[config.mk]
export PLATFORM = ihp-sg13g2
export DESIGN_NAME = l2_port_arbiter_flat
export DESIGN_NICKNAME = d
export VERILOG_FILES = /design/src/rtl/l2_port_arbiter_pkg.sv /design/src/rtl/l2_port_arbiter_if.sv /design/src/rtl/l2_port_arbiter_req_latch.sv /design/src/rtl/l2_port_arbiter.sv /design/src/flat_wrapper.sv
export SDC_FILE = /design/constraint.sdc
export NUM_CORES = 1
export LEC_CHECK = 0
export ABC_CLOCK_PERIOD_IN_PS = 3100
export BUFFER_PORTS_ARGS = -buffer_cell sg13g2_buf_2
export CAP_MARGIN = 25
export CORE_AREA = 20 20 462 465
export DETAILED_ROUTE_END_ITERATION = 16
export DIE_AREA = 0 0 482 485
export PLACE_DENSITY = 0.42
export SLEW_MARGIN = 40
export SYNTH_ARGS = -nofsm -noshare
export SYNTH_HDL_FRONTEND = slang
export SYNTH_SLANG_ARGS = --single-unit
[constraint.sdc]
create_clock -name clk -period 3.1 [get_ports clk]
set_clock_uncertainty 0.2 [all_clocks]
set_input_delay 0.465 -clock clk [delete_from_list [all_inputs] [get_ports clk]]
set_output_delay 0.465 -clock clk [all_outputs]
set_load 0.01 [all_outputs]
[src/rtl/l2_port_arbiter_pkg.sv]
// Shared processor types used by the L2 port arbiter: FSM states, grant source
// and line geometry.
package rv32i_types;

    localparam int LINE_W   = 256;
    localparam int OFFSET_W = 5;

    typedef enum logic [1:0] {
        IDLE,
        BUSY_I,
        BUSY_D,
        DONE
    } arb_state_t;

    typedef enum logic {
        SRC_I,
        SRC_D
    } arb_src_t;

endpackage

[src/rtl/l2_port_arbiter_if.sv]
// Bundle of I-cache, D-cache and L2 line-port signals around the arbiter.
// master is the arbiter's view; slave is the caches/L2 side.
interface l2_port_arbiter_if #(
    parameter int ADDR_W = 32,
    parameter int LINE_W = 256
);
    logic              i_read;
    logic [ADDR_W-1:0] i_address;
    logic [LINE_W-1:0] i_rdata;
    logic              i_resp;
    logic              d_read;
    logic              d_write;
    logic [ADDR_W-1:0] d_address;
    logic [LINE_W-1:0] d_wdata;
    logic [LINE_W-1:0] d_rdata;
    logic              d_resp;
    logic              l2_read;
    logic              l2_write;
    logic [ADDR_W-1:0] l2_address;
    logic [LINE_W-1:0] l2_wdata;
    logic [LINE_W-1:0] l2_rdata;
    logic              l2_resp;

    modport master (
        input  i_read, i_address, d_read, d_write, d_address, d_wdata,
               l2_rdata, l2_resp,
        output i_rdata, i_resp, d_rdata, d_resp,
               l2_read, l2_write, l2_address, l2_wdata
    );

    modport slave (
        output i_read, i_address, d_read, d_write, d_address, d_wdata,
               l2_rdata, l2_resp,
        input  i_rdata, i_resp, d_rdata, d_resp,
               l2_read, l2_write, l2_address, l2_wdata
    );
endinterface

[src/rtl/l2_port_arbiter_req_latch.sv]
// Registered copy of the granted request (line address, write data, op) that
// drives the L2 port for the whole transaction.
module arb_req_latch
    import rv32i_types::*;
#(
    parameter int ADDR_W = 32,
    parameter int DATA_W = 256
) (
    input  logic              clk,
    input  logic              rst_n,
    input  logic              load,
    input  logic [ADDR_W-1:0] next_address,
    input  logic [DATA_W-1:0] next_wdata,
    input  logic              next_write,
    output logic [ADDR_W-1:0] address,
    output logic [DATA_W-1:0] wdata,
    output logic              op_write
);

    always_ff @(posedge clk or negedge rst_n) begin
        if (!rst_n) begin
            address  <= '0;
            wdata    <= '0;
            op_write <= 1'b0;
        end else if (load) begin
            address  <= next_address;
            wdata    <= next_wdata;
            op_write <= next_write;
        end
    end

endmodule

[src/rtl/l2_port_arbiter.sv]
// Arbitrates the shared L2 line port between the I-cache and D-cache miss paths
// and counts cycles where both sides were waiting to be granted.
module l2_port_arbiter
    import rv32i_types::*;
#(
    parameter int ADDR_W   = 32,
    parameter int LINE_W   = rv32i_types::LINE_W,
    parameter int OFFSET_W = rv32i_types::OFFSET_W
) (
    input  logic                clk,
    input  logic                rst_n,
    l2_port_arbiter_if.master   bus,
    input  logic                clear_conflicts,
    output logic [31:0]         conflict_count
);

    localparam logic [ADDR_W-1:0] LINE_MASK =
        {{(ADDR_W-OFFSET_W){1'b1}}, {OFFSET_W{1'b0}}};

    arb_state_t        state_q, state_d;
    arb_src_t          last_grant_q;
    logic [31:0]       conflict_q;
    logic              req_i, req_d, both_req;
    logic              load, sel_d;
    logic              op_write, busy, i_resp, d_resp;
    logic [ADDR_W-1:0] sel_address;
    logic [LINE_W-1:0] sel_wdata;

    function automatic logic [31:0] sat_inc(input logic [31:0] v);
        return (v == 32'hFFFF_FFFF) ? v : v + 32'd1;
    endfunction

    assign req_i    = bus.i_read;
    assign req_d    = bus.d_read | bus.d_write;
    assign both_req = req_i & req_d;

    always_comb begin
        state_d = state_q;
        load    = 1'b0;
        sel_d   = 1'b0;
        unique case (state_q)
            IDLE: begin
                // On a tie the side that did not win last time goes next.
                if (req_d && (!req_i || last_grant_q == SRC_I)) begin
                    sel_d   = 1'b1;
                    load    = 1'b1;
                    state_d = BUSY_D;
                end else if (req_i) begin
                    load    = 1'b1;
                    state_d = BUSY_I;
                end
            end
            BUSY_I, BUSY_D: if (bus.l2_resp) state_d = DONE;
            DONE:           state_d = IDLE;
            default:        state_d = IDLE;
        endcase
    end

    always_ff @(posedge clk or negedge rst_n) begin
        if (!rst_n) begin
            state_q      <= IDLE;
            last_grant_q <= SRC_I;
            conflict_q   <= '0;
        end else begin
            state_q <= state_d;
            if (load) last_grant_q <= sel_d ? SRC_D : SRC_I;
            if (clear_conflicts)
                conflict_q <= '0;
            else if (state_q == IDLE && both_req)
                conflict_q <= sat_inc(conflict_q);
        end
    end

    // A D write wins over a simultaneous D read, so only d_write sets the op.
    assign sel_address = (sel_d ? bus.d_address : bus.i_address) & LINE_MASK;
    assign sel_wdata   = sel_d ? bus.d_wdata : '0;

    arb_req_latch #(
        .ADDR_W (ADDR_W),
        .DATA_W (LINE_W)
    ) u_req_latch (
        .clk          (clk),
        .rst_n        (rst_n),
        .load         (load),
        .next_address (sel_address),
        .next_wdata   (sel_wdata),
        .next_write   (sel_d & bus.d_write),
        .address      (bus.l2_address),
        .wdata        (bus.l2_wdata),
        .op_write     (op_write)
    );

    // ---- L2 strobes and response routing, all decoded from registered state
    assign busy         = (state_q == BUSY_I) || (state_q == BUSY_D);
    assign bus.l2_read  = busy & ~op_write;
    assign bus.l2_write = busy & op_write;

    assign i_resp      = (state_q == BUSY_I) & bus.l2_resp;
    assign d_resp      = (state_q == BUSY_D) & bus.l2_resp;
    assign bus.i_resp  = i_resp;
    assign bus.d_resp  = d_resp;
    assign bus.i_rdata = i_resp ? bus.l2_rdata : '0;
    assign bus.d_rdata = d_resp ? bus.l2_rdata : '0;

    assign conflict_count = conflict_q;

endmodule
[src/flat_wrapper.sv]
// flat-port wrapper written by rule: the top's interface ports become plain ports
module l2_port_arbiter_flat import rv32i_types::*;
#(
    parameter int ADDR_W   = 32,
    parameter int LINE_W   = rv32i_types::LINE_W,
    parameter int OFFSET_W = rv32i_types::OFFSET_W
)
  (clk, rst_n, clear_conflicts, conflict_count, bus_i_read, bus_i_address, bus_d_read, bus_d_write, bus_d_address, bus_d_wdata, bus_l2_rdata, bus_l2_resp, bus_i_rdata, bus_i_resp, bus_d_rdata, bus_d_resp, bus_l2_read, bus_l2_write, bus_l2_address, bus_l2_wdata);
  l2_port_arbiter_if #(.ADDR_W(ADDR_W), .LINE_W(LINE_W)) bus_i ();
  input  logic clk;
  input  logic rst_n;
  input  logic clear_conflicts;
  output logic [31:0] conflict_count;
  input wire logic [$bits(bus_i.i_read)-1:0] bus_i_read;
  input wire logic [$bits(bus_i.i_address)-1:0] bus_i_address;
  input wire logic [$bits(bus_i.d_read)-1:0] bus_d_read;
  input wire logic [$bits(bus_i.d_write)-1:0] bus_d_write;
  input wire logic [$bits(bus_i.d_address)-1:0] bus_d_address;
  input wire logic [$bits(bus_i.d_wdata)-1:0] bus_d_wdata;
  input wire logic [$bits(bus_i.l2_rdata)-1:0] bus_l2_rdata;
  input wire logic [$bits(bus_i.l2_resp)-1:0] bus_l2_resp;
  output wire logic [$bits(bus_i.i_rdata)-1:0] bus_i_rdata;
  output wire logic [$bits(bus_i.i_resp)-1:0] bus_i_resp;
  output wire logic [$bits(bus_i.d_rdata)-1:0] bus_d_rdata;
  output wire logic [$bits(bus_i.d_resp)-1:0] bus_d_resp;
  output wire logic [$bits(bus_i.l2_read)-1:0] bus_l2_read;
  output wire logic [$bits(bus_i.l2_write)-1:0] bus_l2_write;
  output wire logic [$bits(bus_i.l2_address)-1:0] bus_l2_address;
  output wire logic [$bits(bus_i.l2_wdata)-1:0] bus_l2_wdata;
  assign bus_i.i_read = bus_i_read;
  assign bus_i.i_address = bus_i_address;
  assign bus_i.d_read = bus_d_read;
  assign bus_i.d_write = bus_d_write;
  assign bus_i.d_address = bus_d_address;
  assign bus_i.d_wdata = bus_d_wdata;
  assign bus_i.l2_rdata = bus_l2_rdata;
  assign bus_i.l2_resp = bus_l2_resp;
  assign bus_i_rdata = bus_i.i_rdata;
  assign bus_i_resp = bus_i.i_resp;
  assign bus_d_rdata = bus_i.d_rdata;
  assign bus_d_resp = bus_i.d_resp;
  assign bus_l2_read = bus_i.l2_read;
  assign bus_l2_write = bus_i.l2_write;
  assign bus_l2_address = bus_i.l2_address;
  assign bus_l2_wdata = bus_i.l2_wdata;
  l2_port_arbiter #(.ADDR_W(ADDR_W), .LINE_W(LINE_W), .OFFSET_W(OFFSET_W)) u_core (.clk(clk), .rst_n(rst_n), .bus(bus_i), .clear_conflicts(clear_conflicts), .conflict_count(conflict_count));
endmodule
==> results of run 1 <==
## power by group through the flow
stage	logic (mW)	clock network, mW	registers (mW)
finish	6.26	4.12	8.10
global route	6.82	4.32	8.21
CTS	6.31	4.17	8.11
detailed placement	6.31	0	8.14
global placement	6.32	0	8.14
floorplan	2.28	0	8.28
## state kept, by name (all words and copies together) (netlist names)
| name | count |
|---|---|
| u_core.last_grant_q | 1 |
| u_core.conflict_count | 32 |
| u_core.state_q | 2 |
| u_core.u_req_latch.address | 27 |
| u_core.u_req_latch.op_write | 1 |
| u_core.u_req_latch.wdata | 256 |
## metrics by stage
step           setup WS, ns  util [%]
3_5_place_dp          0.414      22.9
5_1_grt               0.445      24.3
6_report              0.731      24.3
2_1_floorplan          1.38         -
4_1_cts               0.567      24.2
3_3_place_gp          0.652      22.9
## cells by family (layout without fill, tap and decap cells)
family                 count (synthesis)  in the layout
XOR/XNOR                               2              2
other                                  1              6
AO/OA/AOI/OAI                        348            348
buffers and inverters                495           2100
AND/OR/NAND/NOR                      895            895
multiplexers                          11             11
flip-flops                           319            319
## placed cells by master (no fill, tap or decap), types with 5 or more instances in the layout
master	instances
tielo	5
dfrbpq_1	319
buf_8	21
buf_2	1441
a21oi_1	18
inv_1	297
nor2_1	20
dlygate4sd3_1	5
mux2_1	11
nor2b_1	10
or3_1	13
nand2_1	14
and2_1	516
nand4_1	13
nor4_2	5
nand3_1	268
nor3_1	10
a22oi_1	29
buf_1	272
buf_16	59
o21ai_1	298
## layer usage
metal / vias to the layer above / global-route usage, %
Metal2: 10375 / 24.1
Metal5: - / 0.00581
Metal4: 43 / 0.970
Metal1: 10055 / -
Metal3: 614 / 14.9
## final cells by class
| class | instances | area, sq um |
|---|---|---|
| diodes | 1 | 5.44 |
| multi-input cells | 1256 | 11700 |
| tie cells | 5 | 36.3 |
| clock inverters | 2 | 12.7 |
| repair buffers | 1744 | 15700 |
| flip-flops and latches | 319 | 15600 |
| fillers | 13976 | 148000 |
| clock buffers | 58 | 2630 |
| inverters | 296 | 1610 |
## worst paths after layout
check                                                               start                                          to  slack [ns]  cells past startpoint
max in group asynchronous                                           rst_n   u_core.u_req_latch.wdata[200]$_DFFE_PN0P_        1.64                      5
worst min register to register  u_core.u_req_latch.wdata[246]$_DFFE_PN0P_   u_core.u_req_latch.wdata[246]$_DFFE_PN0P_        0.08                      2
worst max register to register              u_core.state_q[0]$_DFFE_PN0P_   u_core.u_req_latch.wdata[128]$_DFFE_PN0P_        0.98                      8
min in group asynchronous                                           rst_n  u_core.u_req_latch.address[18]$_DFFE_PN0P_        0.41                      2
worst max-delay path                        u_core.state_q[1]$_DFFE_PN0P_                             bus_i_rdata[87]        0.73                      7
worst min-delay path            u_core.u_req_latch.wdata[246]$_DFFE_PN0P_   u_core.u_req_latch.wdata[246]$_DFFE_PN0P_        0.08                      2
## critical path, cell delays in order (launching register included)
cell	delay, ns
dfrbpq_1	0.21
inv_1	0.07
and3_1	0.32
buf_1	0.23
buf_1	0.18
buf_1	0.19
and2_1	0.13
buf_2	0.09
==> impl_results.md, run 1 <==
* Status: completed
* Seq cells post-synth at around 320
* Simple-gate share of the synthesized area at roughly 27%
* Post-synthesis compound-gate area fraction at 10.5%
* Root Driver: buf_16
* Count leader, synth: and2_1
* Remaining antenna violation count at 0
* Share of cells above drive strength 1 at around two fifths
* Sequential area share after synthesis at between 50% and 60%
* Gate Count Post-Synth at about 2100
* Core Area at 0.195 sq mm
* Min Clock Period, post-route at 2.37 ns
* Synth top cells by count: 516 x and2_1, 319 x dfrbpq_1, 298 x o21ai_1, 296 x inv_1, 268 x nand3_1
* CTS tree: built
* Warnings, synthesis at 1
* Wirelength, routed at 188000 um
* CTS max path bufs at 3
* Yosys cell types at 32
* Final hold viol count at 0
* Non-Filler Instances at around 3700
* Setup crit start kind: flip-flop
* Initial antenna violation count at 27
* Cts repair resizes at 0
* WHS at roughly 0.082 ns
* Highest ir drop seen on vdd at 0.00727 V
* Metal2 WL at just under 100000 um
* Combinational share of power at approximately a third
* Metal4 Wirelength at between 8000 and 9000 um
* Static Leak at approximately 9500 nW
* Sw frac at 30.2%
* Arr. time, crit path at between 1.5 and 2 ns
* Routed length per instance at 51.0 um
* Initial core utilization at 15.8%
* Post-synth top area cell: dfrbpq_1
* Main synth FF type: dfrbpq_1
* Pins over their fanout limit at 0
* Net Sw Power at ~5.6 mW
* Worst Max-Slew Pin Slew at approximately 0.6 ns
* Highest clock rate at 422 MHz
* GR Overflow Total at 0
* Req. time, crit path at about 2.4 ns
* CTS clk-pin slew, worst paths at roughly 0.030 ns
* Ranking of synthesized cells by area: dfrbpq_1 51%, and2_1 15%, o21ai_1 8.8%
* Iteration-0 DRC Markers at about 1400
* Via count at 21087
* Synthesized area at between 0.03 and 0.04 sq mm
* Crit Path Class: flip-flop to output port
* Clock power frac at between 20% and 30%
* Final setup viols at 0
* Max-Slew Margin vs Limit at 76.3%
* Top layer in use: Metal5
* Row Count at between 100 and 150
* Internal power at between 10 and 15 mW
* TNS Setup at 0 ns
* DP Area at around 0.045 sq mm
* Max cap viols at 0
* Crit path max fanout at 8
* Insertion delay to the later sink of the worst-skew pair at 0.28 ns
* GRT Util Overall at about a tenth
* IO Port Bufs at 1403
* Layout Nets at 4255
* First-pass detailed-route iteration total at 5
* Largest family of logic cells by synthesized area: simple AND/OR/NAND/NOR gates
* RSZ-0062 raised after global routing: false
* Tcrit/Tclk final at between 70% and 80%
* Area growth syn-to-layout at 54.0%
* Drt drc at 0
* Placed Instances at ~3600
* Setup crit end kind: output port
* CTS Hold Buffers Added at 0
* Mux cell area share after synthesis at less than 1%
* Hpwl dp at around 170000 um
* Syn_area_per_cell at roughly 15 sq um
* Vias per Instance at about 5.7
* IO Pins at around 1400
* CTS HTree Levels at 3
* Hold WC Path Type: flip-flop to flip-flop
* Post-CTS Setup Repair Bufs at 0
* Total Die Area at approximately 0.23 sq mm
* Largest net degree at the start of global routing at 9
* Die span in y at ~490 um
* Sequential power share at a little over two fifths
* Metal3 wire length at approximately 81000 um
* Pwr Total at between 15 and 20 mW
* Die extent in x at 482 um
* XOR/XNOR share of the synthesized area at less than 1%
* Vias in the first global route at between 20000 and 25000
* Cell area power density at ~390 mW/mm^2
* Tap Cells at 0
* Slew Viols, Final at 0
* Inserted Clock Buffers at 50
* First-pass GRT wire length at between 200000 and 250000 um
* Top-area cell type share of the netlist area at 50.8%
* CTS Sinks at between 300 and 400
* Post-route cell area at ~0.047 sq mm
* Routability cong. at 0.643
(Power assumes the default switching activity.)
==> run 2, diff against run 1 <==
--- a/config.mk
+++ b/config.mk
@@ -5,13 +5,13 @@
 export SDC_FILE = /design/constraint.sdc
 export NUM_CORES = 1
 export LEC_CHECK = 0
-export ABC_CLOCK_PERIOD_IN_PS = 3100
+export ABC_CLOCK_PERIOD_IN_PS = 2500
 export BUFFER_PORTS_ARGS = -buffer_cell sg13g2_buf_2
 export CAP_MARGIN = 25
-export CORE_AREA = 20 20 462 465
+export CORE_AREA = 20 20 464 467
 export DETAILED_ROUTE_END_ITERATION = 16
-export DIE_AREA = 0 0 482 485
-export PLACE_DENSITY = 0.42
+export DIE_AREA = 0 0 484 487
+export PLACE_DENSITY = 0.41
 export SLEW_MARGIN = 40
 export SYNTH_ARGS = -nofsm -noshare
 export SYNTH_HDL_FRONTEND = slang
==> constraint.sdc (replaced) <==
create_clock -name clk -period 2.5 [get_ports clk]
set_clock_uncertainty 0.2 [all_clocks]
set_input_delay 0.375 -clock clk [delete_from_list [all_inputs] [get_ports clk]]
set_output_delay 0.375 -clock clk [all_outputs]
set_load 0.01 [all_outputs]
==> run 2 against run 1 <==
  * Via count increased by 2.4%
  * Register-to-register slack got worse by 0.46 ns
  * Cell area increased by 2.8%
  * Count of clock-buffer cells in the layout decreased by 9
  * Non-clock buffer count increased by 113
  * Core utilization increased by 0.57 points
  * Total power increased by 21%
  * Hold slack got worse by 0.017 ns
  * First-iteration DRC count increased by 7.8%
  * Wire length decreased by 0.74%
  * Die area increased by 0.83%
  * Highest routed layer unchanged
==> impl_results.md, run 2 (synthesis gave the netlist of run 1 again) <==
* GRT Util Overall at 9.69%
* Remaining antenna violation count at 0
* Worst Max-Slew Pin Slew at approximately 0.35 ns
* Metal4 Wirelength at between 9000 and 10000 um
* First-pass detailed-route iteration total at 5
* Iteration-0 DRC Markers at around 1500
* Layout Nets at 4367
* IO Port Bufs at ~1400
* Tcrit/Tclk final at about 85%
* CTS tree: built
* Row Count at 117
* Commonest non-fill, non-tap cell in the layout: buf_2
* Pwr Total at between 20 and 25 mW
* Via count at between 20000 and 25000
* TNS Setup at 0 ns
* Max-Slew Margin vs Limit at 85.9%
* Core Area at between 0.15 and 0.2 sq mm
* Final setup viols at 0
* Hpwl dp at about 170000 um
* Max cap viols at 0
* Req. time, crit path at ~1.9 ns
* Total Die Area at roughly 0.24 sq mm
* Routability cong. at 0.685
* Tap Cells at 0
* Initial antenna violation count at 22
* GR Overflow Total at 0
* Largest net degree at the start of global routing at 9
* Slew Viols, Final at 0
* Wirelength, routed at 186000 um
* Number of flip-flops in the largest register at 256
* Hold WC Path Type: input port to flip-flop
* Metal3 wire length at between 70000 and 80000 um
* CTS max path bufs at 3
* Highest ir drop seen on vdd at between 0.006 and 0.007 V
* Cells along the critical path: inv_1 -> and3_1 -> buf_8 -> buf_2 -> buf_1 -> buf_1 -> and2_1 -> buf_2
* Area growth syn-to-layout at 58.4%
* Die extent in x at roughly 480 um
* CTS HTree Levels at 3
* Setup crit end kind: output port
* Most frequent cells in the layout: 1418 x buf_2, 516 x and2_1, 319 x dfrbpq_1
* Static Leak at approximately 9500 nW
* Post-CTS Setup Repair Bufs at 0
* RSZ-0062 raised after global routing: false
* Highest clock rate at about 470 MHz
* Drt drc at 0
* IO Pins at around 1400
* Initial core utilization at roughly 16%
* Largest delay share family, worst path: buffers and inverters
* Vias per Instance at about 5.7
* Largest register by flop count: u_core.u_req_latch.wdata
* Routed length per instance at about 49 um
* Final hold viol count at 0
* Status: completed
* Root Driver: buf_16
* Crit Path Class: flip-flop to output port
* First-pass GRT wire length at around 240000 um
* Min Clock Period, post-route at approximately 2.1 ns
* Inserted Clock Buffers at between 40 and 50
* Cts repair resizes at 0
* DP Area at 0.0442 sq mm
* Post-route cell area at approximately 0.05 sq mm
* Worst path slowest cell: dfrbpq_1
* CTS Sinks at approximately 320
* Pins over their fanout limit at 0
* CTS clk-pin slew, worst paths at about 0.03 ns
* Cell area power density at roughly 460 mW/mm^2
* Insertion delay to the later sink of the worst-skew pair at approximately 0.31 ns
* Metal2 WL at 98200 um
* CP max stage delay at between 0.2 and 0.25 ns
* Top layer in use: Metal5
* Die span in y at slightly below 500 um
* CTS Hold Buffers Added at 75
* Share of cells above drive strength 1 at 39.5%
* Final core occ at ~25%
* Setup crit start kind: flip-flop
* Vias in the first global route at 21532
* Crit path max fanout at 8
* Buf/Inv on CP at 6
* Arr. time, crit path at between 1.5 and 2 ns
[run 2: cell types whose count changed in the layout (fill, tap and decap cells not counted), sizes merged]
cell,delta
inv,-1
buf,-29
dlygate4sd3,+133
[run 2: tightest hold or removal path: cells and delay by family]
| kind | cells | cell delay [ns] |
|---|---|---|
| compound gates | 1 | 0.05 |
| buf+inv | 2 | 0.09 |
[run 2: metrics by stage]
| step | hold WS (ns) | setup slack [ns] | std cells |
|---|---|---|---|
| CTS | 0.0000576 | 0.294 | 3720 |
| global placement | 0.0755 | 0.450 | 3595 |
| global route | 0.00204 | 0.182 | 3783 |
| floorplan | 0.0661 | 0.878 | 2075 |
| finish | 0.0656 | 0.382 | 3784 |
| detailed placement | 0.0790 | 0.455 | 3595 |
[run 2: report_power, final]
group          internal, mW  switching, mW  total (mW)
logic                  3.17           4.55        7.72
clock network          2.86           1.66        4.53
registers              9.42          0.639        10.1
[run 2: routing by layer]
| layer | GRT usage, % | vias to the layer above |
|---|---|---|
| Metal3 | 14.6 | 628 |
| Metal4 | 1.30 | 69 |
| Metal2 | 23.9 | 10624 |
| Metal1 | - | 10266 |
| Metal5 | 0 | - |
[run 2: area by class of cell]
cell class | count | area (sq um)
Tie cell | 5 | 36.3
Timing Repair Buffer | 1857 | 17500
Fill cell | 13994 | 147000
Multi-Input combinational cell | 1256 | 11700
Antenna cell | 1 | 5.44
Clock buffer | 49 | 2220
Inverter | 296 | 1610
Sequential cell | 319 | 15600
Clock inverter | 1 | 5.44
[run 2: worst paths after layout]
kind,from,endpoint,slack [ns],cells after the start
max,u_core.state_q[1]$_DFFE_PN0P_,bus_i_rdata[90],0.38,8
min,bus_d_wdata[122],u_core.u_req_latch.wdata[122]$_DFFE_PN0P_,0.07,3
max reg2reg,u_core.state_q[0]$_DFFE_PN0P_,u_core.u_req_latch.address[28]$_DFFE_PN0P_,0.52,9
min reg2reg,u_core.u_req_latch.wdata[165]$_DFFE_PN0P_,u_core.u_req_latch.wdata[165]$_DFFE_PN0P_,0.08,2
max in group asynchronous,rst_n,u_core.u_req_latch.wdata[41]$_DFFE_PN0P_,1.20,5
min in group asynchronous,rst_n,u_core.u_req_latch.wdata[214]$_DFFE_PN0P_,0.26,2
